[src/rtl/ascon_init_loader.sv]
// Ascon-128 init front end: loads key/nonce words, launches the init permutation, key-XORs its result.
// Start pulses the cycle after word 7; out_valid rises the cycle after init_finished_i and holds until out_ready_i.
package ascon_init_loader_pkg;
  typedef struct packed {
    logic [63:0] x0;
    logic [63:0] x1;
    logic [63:0] x2;
    logic [63:0] x3;
    logic [63:0] x4;
  } state_t;
endpackage

module ascon_init_loader
  import ascon_init_loader_pkg::*;
#(
  parameter logic [63:0] IV = 64'h80400c0600000000
) (
  input  logic         clk_i,
  input  logic         rst_n_i,
  input  logic         clear_i,
  input  logic         in_valid_i,
  output logic         in_ready_o,
  input  logic [31:0]  in_data_i,
  output logic         init_start_o,
  output state_t       init_state_o,
  input  logic         init_update_i,
  input  state_t       init_state_i,
  input  logic         init_finished_i,
  output logic         out_valid_o,
  input  logic         out_ready_i,
  output state_t       out_state_o,
  output logic [127:0] key_o,
  output logic         busy_o
);

  typedef enum logic [1:0] {LOAD, START, WAIT, OUT} fsm_t;

  fsm_t         fsm;
  logic [2:0]   wcnt;
  logic [127:0] key;
  logic [127:0] nonce;
  state_t       capture;
  logic         word_acc;

  assign word_acc = in_valid_i & in_ready_o;

  always_ff @(posedge clk_i or negedge rst_n_i) begin
    if (!rst_n_i) begin
      fsm          <= LOAD;
      wcnt         <= '0;
      in_ready_o   <= 1'b1;
      init_start_o <= 1'b0;
      out_valid_o  <= 1'b0;
      busy_o       <= 1'b0;
      key          <= '0;
      nonce        <= '0;
      capture      <= '0;
      out_state_o  <= '0;
    end else if (clear_i) begin
      // Abort wins over any handshake this cycle; data registers are left as they are.
      fsm          <= LOAD;
      wcnt         <= '0;
      in_ready_o   <= 1'b1;
      init_start_o <= 1'b0;
      out_valid_o  <= 1'b0;
      busy_o       <= 1'b0;
    end else begin
      case (fsm)
        LOAD: begin
          if (word_acc) begin
            // Word 0 of each half lands in the most significant 32 bits.
            if (wcnt[2]) begin
              nonce[{~wcnt[1:0], 5'd0} +: 32] <= in_data_i;
            end else begin
              key[{~wcnt[1:0], 5'd0} +: 32] <= in_data_i;
            end
            wcnt <= wcnt + 3'd1;
            if (wcnt == 3'd7) begin
              fsm          <= START;
              in_ready_o   <= 1'b0;
              init_start_o <= 1'b1;
              busy_o       <= 1'b1;
            end
          end
        end
        START: begin
          fsm          <= WAIT;
          init_start_o <= 1'b0;
        end
        WAIT: begin
          if (init_update_i) begin
            capture <= init_state_i;
          end
          if (init_finished_i) begin
            out_state_o <= {capture.x0, capture.x1, capture.x2,
                            capture.x3 ^ key[127:64], capture.x4 ^ key[63:0]};
            fsm         <= OUT;
            out_valid_o <= 1'b1;
          end
        end
        OUT: begin
          if (out_ready_i) begin
            fsm         <= LOAD;
            out_valid_o <= 1'b0;
            in_ready_o  <= 1'b1;
            busy_o      <= 1'b0;
          end
        end
        default: fsm <= LOAD;
      endcase
    end
  end

  assign key_o        = key;
  assign init_state_o = {IV, key, nonce};

endmodule
[config.mk]
export PLATFORM = ihp-sg13g2
export DESIGN_NAME = ascon_init_loader
export DESIGN_NICKNAME = d
export VERILOG_FILES = /design/src/rtl/ascon_init_loader.sv
export SDC_FILE = /design/constraint.sdc
export NUM_CORES = 1
export LEC_CHECK = 0
export BUFFER_PORTS_ARGS = -buffer_cell sg13g2_buf_2
export CAP_MARGIN = 20
export CORE_MARGIN = 20
export CORE_UTILIZATION = 52
export CTS_CLUSTER_DIAMETER = 100
export DETAILED_ROUTE_END_ITERATION = 10
export HOLD_SLACK_MARGIN = 0.12
export PLACE_DENSITY_LB_ADDON = 0.2
export SETUP_SLACK_MARGIN = 0.02
export SLEW_MARGIN = 0
export SYNTH_ARGS = -nofsm -noshare
export SYNTH_HDL_FRONTEND = slang
export SYNTH_SLANG_ARGS = --single-unit
[constraint.sdc]
create_clock -name clk_i -period 1.55 [get_ports clk_i]
set_input_delay 0.31 -clock clk_i [delete_from_list [all_inputs] [get_ports clk_i]]
set_output_delay 0.31 -clock clk_i [all_outputs]
set_load 0.02 [all_outputs]
After elaboration in Yosys (flattened, before gate mapping)
Cells that the tools add are included.
- $add $sub $neg: 2
- equal/unequal tests: 8
- shift operators: 2
- mux-type cells: 26
- bitwise logic cells: 6
- reductions and logical operators: 15
- operators with widths (operator ; number):
    $bwmux W128 ; 2
    $shift A32 B9 Y128 const A ; 1
    $shiftx A32 B9 Y128 ; 1
    $xor A64 B64 Y64 ; 2
    $reduce_and A4 Y1 ; 4
    $ne A3 B3 Y1 const B ; 4
    $reduce_and A3 Y1 ; 4
    $mux W1 ; 11
    $mux W2 ; 5
    $mux W3 ; 3
    $neg A7 Y9 ; 1
    $reduce_bool A3 Y1 ; 3
    $pmux W1 S2 ; 4
    $pmux W2 S4 ; 1
    $eq A2 B2 Y1 const B ; 2
    $reduce_bool A2 Y1 ; 2
    $add A3 B1 Y3 const B ; 1
    $eq A3 B3 Y1 const B ; 1
    $eq A2 B1 Y1 const B ; 1
    $logic_not A2 Y1 ; 1
    $not A1 Y1 ; 2
    $not A2 Y2 ; 1
    $reduce_and A2 Y1 ; 1
    $and A1 B1 Y1 ; 1
- flip-flop bits (word level): 905
- bits of input ports: 359
- output and inout bits: 772
- word-level logic and storage cells: 77

Longest topological paths before layout
Gate-level depths: netlist (run 1).
- depth after elaboration: 5
- depth in mapped cells: 8
- mapped depth without buffers: 4

Worst setup path before layout (run 1)
OpenSTA, ideal clock, no wires.
- path kind: input -> register
- start point: input port in_valid_i
- end point: register nonce[34]
- setup time: 0.122 ns
- data arrival time: 1.055 ns
- data required time: 1.428 ns
- setup slack: 0.373 ns
- stages: 7
- path buffers: 3
- cells stage by stage: nand2b_1 buf_4 nor3_2 and4_1 buf_8 buf_8 mux2_1
- cells in the longest elaborated chain, start to end: 2
- RTL lines (what ; line ; RTL):
    start, declared ; 21 ; input logic in_valid_i,
    $and A1 B1 Y1 ; 45 ; assign word_acc = in_valid_i & in_ready_o;
    $reduce_and A4 Y1 (no source line) ; -- ;
    end signal, assigned by index ; 73 ; nonce[{~wcnt[1:0], 5'd0} +: 32] <= in_data_i;
    end, declared ; 41 ; logic [127:0] nonce;
Every way passes these cells.
A chain may end at the register's enable or synchronous reset.

Final worst setup path (run 1)
- start point: input port clear_i
- end point: register out_state_o[57] (netlist name)
- cells in the longest elaborated chain, start to end: 2
- RTL lines (what ; line ; RTL):
    start, declared ; 20 ; input logic clear_i,
    $not A1 Y1 (no source line) ; -- ;
    $reduce_and A3 Y1 (no source line) ; -- ;
    end signal, assigned ; 95 ; out_state_o <= {capture.x0, capture.x1, capture.x2,
    end, declared ; 31 ; output state_t out_state_o,
Every way passes these cells.

==> results_dict.tcl, run 1 <==
set metrics [dict create \
    cts-root-buf "buf_16" \
    hold_slack_ns 0.186 \
    grt_pass1_wl_mm 255 \
    ir_drop_mv 30.5 \
    cp_max_fo 8 \
    viasPerCell 6.24 \
    max_cap_violations 0 \
    synth_area_um2 66800 \
    grt-busiest-layer "Metal2" \
    start_util_pct 52.5 \
    setup_viol 0 \
    drc 0 \
    grt_use_total_pct 14.4 \
    grt-ovfl-total 0 \
    setup_tns_ns 0 \
    synth_warnings 1 \
    clock_path_buffers 4 \
    first_pass_iters 5 \
    min_period_ns 1.54 \
    grt_use_metal3_pct 22.8 \
    antenna_left 0 \
    yosys_register_bits 905 \
    dp.cells 3634 \
    io_pins 1131 \
    syn_area_per_cell_um2 27.2 \
    core_um2 127000 \
    tapCellCount 0 \
    htreeDepth 5 \
    path_clk_slew_ns 0.02 \
    grt_max_degree 17 \
    row_count 94 \
    max_slew_margin_pct 87.9 \
    crit_path_end_kind "register" \
    fillers 4762 \
    wl_metal4_mm 6.75 \
    synth_cells 2459 \
    powerDensity_nw_per_um2 755 \
    path_cells "dlygate4sd3_1 -> buf_2 -> nor2_2 -> and3_1 -> buf_8 -> buf_2 -> buf_8 -> buf_1 -> nor2_1 -> a21oi_1" \
    synth_cell_types 26 \
    dieArea_um2 159000 \
    drive_gt1_share_pct 35.1 \
    cp_data_arrival_time_ns 1.80 \
    fin_skew_ns 0.0112 \
    vias 25817 \
    wirelength_mm 184 \
    synth_seq_area_share_pct 66.3 \
    worstMarginPinSlew_ns 0.303 \
    hold_class "in -> reg" \
    reg2reg_slack_ns 0.07 \
    gr-usage-metal2_pct 35.2 \
    final_cells 4135 \
    num_antenna_cells 0 \
    area.growth.synth_to_final_pct 35.7 \
    wl_metal2_mm 95.5 \
    cts_tree "done" \
    antenna_found_initial 0 \
    dp_hpwl_mm 140 \
    insertion_delay_ns 0.40 \
    fmax_mhz 648 \
    synthFlopType "dfrbpq_1" \
    worst-setup-path-type "in -> reg" \
    numClockSinks 905 \
    drv_fanout 1 \
    crit_slowest_cell "dlygate4sd3_1" \
    grt_pass1_vias 27621 \
    required_ns 1.80 \
    die_y_um 398 \
    gr-usage-metal4_pct 0.913 \
    period_share_pct 99.6 \
    worstSetupStartpointType "input pin" \
    final_nets 4480 \
    fp.dieW_um 398 \
    hold_viol_final 0 \
    critPathMaxStageDelay_ns 0.39 \
    gp_congestion 0.666 \
    status "complete, but fails checks" \
    mostFrequentLayoutCells "1158 x buf_2, 905 x dfrbpq_1, 768 x mux2_1, 322 x dlygate4sd3_1, 197 x buf_1" \
    wire_per_inst_um 44.4 \
    mostFrequentLayoutCell "buf_2" \
    wl_metal3_mm 81.3 \
    p_leak_nw 3250 \
    final_max_slew_viol_count 0 \
    first_iter_violations 1626 \
    rsz0062_at_grt "false" \
    violations "max-fanout violations" \
    cts_buffers 163 \
    p_total_w 0.0685 \
    port_buffers 1066 \
]
-- sequential cells by signal, summed over array words and instances (netlist names) --
name,count
busy_o,1
capture,320
fsm,2
in_ready_o,1
init_start_o,1
key_o,128
nonce,128
out_state_o,320
out_valid_o,1
wcnt,3
-- power by group --
group	internal [W]	switching (W)	total, W
sequential	0.0348	0.00176	0.0366
clock	0.0167	0.00762	0.0243
combinational	0.00357	0.00402	0.00759
total	0.0551	0.0134	0.0685
-- repair_timing --
action / CTS / global route
setup endpoints to repair: 0 / 7
endpoints found under the hold margin: 322 / 0
gates resized for setup: 0 / 2
hold buffers: 322 / 0
setup buffers: 0 / 0
-- cell type report --
| class | instances | area [um^2] | share of cell area [%] |
|---|---|---|---|
| Sequential cell | 905 | 44300 | 48.9 |
| Clock inverter | 1 | 10.9 | 0.0120 |
| Clock buffer | 178 | 8050 | 8.88 |
| Tie cell | 64 | 464 | 0.512 |
| Inverter | 4 | 21.8 | 0.0240 |
| Multi-Input combinational cell | 1196 | 18300 | 20.2 |
| Timing Repair Buffer | 1787 | 19500 | 21.5 |
-- path summary, 6_finish.rpt --
| path | from | endpoint | depth (start not counted) |
|---|---|---|---|
| max reg2reg | fsm[1]$_DFFE_PN0P_ | key_o[28]$_DFFE_PN0P_ | 6 |
| max | clear_i | out_state_o[57]$_DFFE_PN0P_ | 10 |
| min in group asynchronous | rst_n_i | key_o[3]$_DFFE_PN0P_ | 2 |
| max in group asynchronous | rst_n_i | capture[84]$_DFFE_PN0P_ | 4 |
| min reg2reg | out_state_o[73]$_DFFE_PN0P_ | out_state_o[73]$_DFFE_PN0P_ | 2 |
| min | out_ready_i | fsm[0]$_DFFE_PN0P_ | 4 |
-- metal layers --
layer | share of wire (%) | vias to the layer above
Metal5 | 0.11 | -
Metal3 | 44 | 681
Metal2 | 52 | 12843
Metal1 | - | 12289
Metal4 | 3.7 | 4
-- kinds of logic (layout without fill, tap and decap cells) --
| family | after synthesis | count (layout) | synth area share, % |
|---|---|---|---|
| AOI/OAI and AO/OA | 137 | 137 | 1.87 |
| xor gates and xnor gates | 130 | 130 | 2.82 |
| buffers and inverters | 356 | 1970 | 6.22 |
| DFF | 905 | 905 | 66.3 |
| muxes | 768 | 768 | 20.9 |
| other | 2 | 64 | 0.0217 |
| and+or+nand+nor | 161 | 161 | 1.87 |
-- critical path, delay by kind of cell --
kind / cells / cell delay [ns]
AND/OR/NAND/NOR: 3 / 0.32
AO/OA/AOI/OAI: 1 / 0.11
buffers and inverters: 6 / 1.06
-- cells in the mapped netlist (2+ instances only) --
cell type  number  area share [%]
buf_4          38            0.83
inv_1           4           0.033
xnor2_1       130             2.8
nand2_1         6           0.065
buf_2          17            0.23
nand3_1         3           0.041
and4_1          2           0.043
nor3_1          4           0.054
o21ai_1         2           0.027
nand2b_1        3           0.041
a21oi_1       133             1.8
and3_1          3           0.057
nor2_2          2           0.033
mux2_1        768              21
buf_16          6            0.41
buf_8          64             2.3
nor2_1        133             1.4
nand4_1         3           0.049
buf_1         227             2.5
dfrbpq_1      905              66
-- stage by stage --
stage	instance area, um^2	util [%]	setup slack [ns]
2_1_floorplan	67300	-	0.373
3_3_place_gp	77400	60.8	0.0397
3_5_place_dp	77400	60.8	0.00168
4_1_cts	90700	71.3	0.0958
5_1_grt	90700	71.3	0.0394
6_report	90700	71.3	0.00609
Power figures use the tool's default switching activity.
==> inputs of run 2 (changes only) <==
--- a/config.mk
+++ b/config.mk
@@ -8,7 +8,7 @@
 export BUFFER_PORTS_ARGS = -buffer_cell sg13g2_buf_2
 export CAP_MARGIN = 20
 export CORE_MARGIN = 20
-export CORE_UTILIZATION = 52
+export CORE_UTILIZATION = 50
 export CTS_CLUSTER_DIAMETER = 100
 export DETAILED_ROUTE_END_ITERATION = 10
 export HOLD_SLACK_MARGIN = 0.12
==> results_dict.tcl, run 2 (synthesized netlist as in run 1, its figures left out) <==
set metrics [dict create \
    first_iter_violations 1391 \
    place_area_um2 76800 \
    setup_viol 0 \
    wl_metal4_mm 5.26 \
    status "complete, but fails checks" \
    dp_hpwl_mm 144 \
    reg_top3 "capture: 320 flops, out_state_o: 320 flops" \
    required_ns 1.82 \
    tapCellCount 0 \
    worst-setup-path-type "reg -> reg" \
    num_antenna_cells 0 \
    p_switching_w 0.0134 \
    final_nets 4471 \
    dieArea_um2 164000 \
    io_pins 1131 \
    start_util_pct 50.4 \
    hold_class "in -> reg" \
    worstMarginPinSlew_ns 0.261 \
    p_comb_share_pct 11.0 \
    vias 25675 \
    final_max_slew_viol_count 0 \
    multi_input_area_um2 18300 \
    grt_pass1_vias 27579 \
    clock_path_buffers 4 \
    insertion_delay_ns 0.41 \
    max_cap_violations 0 \
    cts_buffers 163 \
    fin_area_um2 90100 \
    hold_viol_final 0 \
    p_int_w 0.0550 \
    htreeDepth 5 \
    worstSetupStartpointType "register" \
    fin_skew_ns 0.0133 \
    cp_max_fo 8 \
    cts-root-buf "buf_16" \
    fillers 5258 \
    wl_metal3_mm 85.8 \
    drv_fanout 1 \
    core_um2 133000 \
    drive_gt1_share_pct 34.4 \
    fmax_mhz 720 \
    path_clk_slew_ns 0.02 \
    powerDensity_nw_per_um2 759 \
    grt-ovfl-total 0 \
    clockPowerShare_pct 35.4 \
    switching_share_pct 19.6 \
    antenna_left 0 \
    grt_use_total_pct 14.1 \
    first_pass_iters 4 \
    rsz0062_at_grt "false" \
    top_layer_used "Metal5" \
    numClockSinks 905 \
    grt_max_degree 17 \
    area.growth.synth_to_final_pct 34.9 \
    mostFrequentLayoutCell "buf_2" \
    mostFrequentLayoutCells "1161 x buf_2, 905 x dfrbpq_1, 768 x mux2_1, 321 x dlygate4sd3_1, 220 x buf_1" \
    seqPwrFrac_pct 53.6 \
    cts_tree "done" \
    register_area_um2 44300 \
    crit_path_end_kind "register" \
    ir_drop_mv 17.9 \
    viasPerCell 6.22 \
    min_period_ns 1.39 \
    wl_metal2_mm 94.0 \
    wirelength_mm 185 \
    antenna_found_initial 0 \
    gp_congestion 0.651 \
    fp.dieW_um 406 \
    cp_data_arrival_time_ns 1.66 \
    row_count 96 \
    wire_per_inst_um 44.9 \
    grt_pass1_wl_mm 257 \
    p_leak_nw 3590 \
    setup_tns_ns 0 \
    drc 0 \
    port_buffers 1066 \
    period_share_pct 89.6 \
    die_y_um 406 \
    violations "max-fanout violations" \
    max_slew_margin_pct 89.6 \
]
[run 2: critical path, stage by stage (launching register included)]
cell and delay (ns):
dfrbpq_1 0.20, buf_2 0.13, and3_2 0.22, buf_8 0.12, buf_8 0.11, buf_2 0.11, buf_2 0.09, buf_1 0.14
nor2_1 0.06, a21oi_1 0.07
[run 2: power by group through the flow]
stage / clock, W / combinational, W / sequential [W]
floorplan: 0 / 0.00294 / 0.0369
global placement: 0 / 0.00684 / 0.0368
detailed placement: 0 / 0.00694 / 0.0369
CTS: 0.0243 / 0.00749 / 0.0367
global route: 0.0251 / 0.00796 / 0.0369
finish: 0.0243 / 0.00752 / 0.0367
[run 2: repair_timing]
item	4_1_cts	5_1_grt
setup endpoints to repair	0	7
hold endpoints to repair	321	0
setup buffers	0	1
hold buffers	321	0
resized for setup	0	2
[run 2: layer usage]
metal	track usage [%]	vias up
Metal5	0.0411	-
Metal4	0.513	10
Metal3	23.4	634
Metal2	33.4	12744
Metal1	-	12287
[run 2: final cells by class]
type / count / share of cell area, %
Tie cell: 64 / 0.515
Multi-Input combinational cell: 1196 / 20.3
Clock buffer: 178 / 8.96
Inverter: 4 / 0.0242
Timing Repair Buffer: 1778 / 21.0
Clock inverter: 1 / 0.00805
Sequential cell: 905 / 49.2
[run 2: final timing paths]
check	from	endpoint	slack (ns)	cells past startpoint
setup reg to reg	fsm[1]$_DFFE_PN0P_	out_state_o[3]$_DFFE_PN0P_	0.16	9
setup / recovery	fsm[1]$_DFFE_PN0P_	out_state_o[3]$_DFFE_PN0P_	0.16	9
hold / removal	out_ready_i	fsm[0]$_DFFE_PN0P_	0.19	4
min in group asynchronous	rst_n_i	capture[108]$_DFFE_PN0P_	0.23	1
hold reg to reg	out_state_o[11]$_DFFE_PN0P_	out_state_o[11]$_DFFE_PN0P_	0.30	2
max in group asynchronous	rst_n_i	capture[19]$_DFFE_PN0P_	0.58	5
[run 2: metrics by stage]
stage	worst slack, ns	total power [W]	hold slack [ns]	cells	utilization, %
finish	0.162	0.0684	0.189	4126	68.0
CTS	0.0714	0.0684	0.122	4125	68.0
global route	0.0689	0.0700	0.128	4126	68.0
global placement	-0.0525	0.0436	0.293	3621	57.9
detailed placement	-0.0866	0.0438	0.295	3625	57.9
floorplan	0.373	0.0399	0.299	2521	-
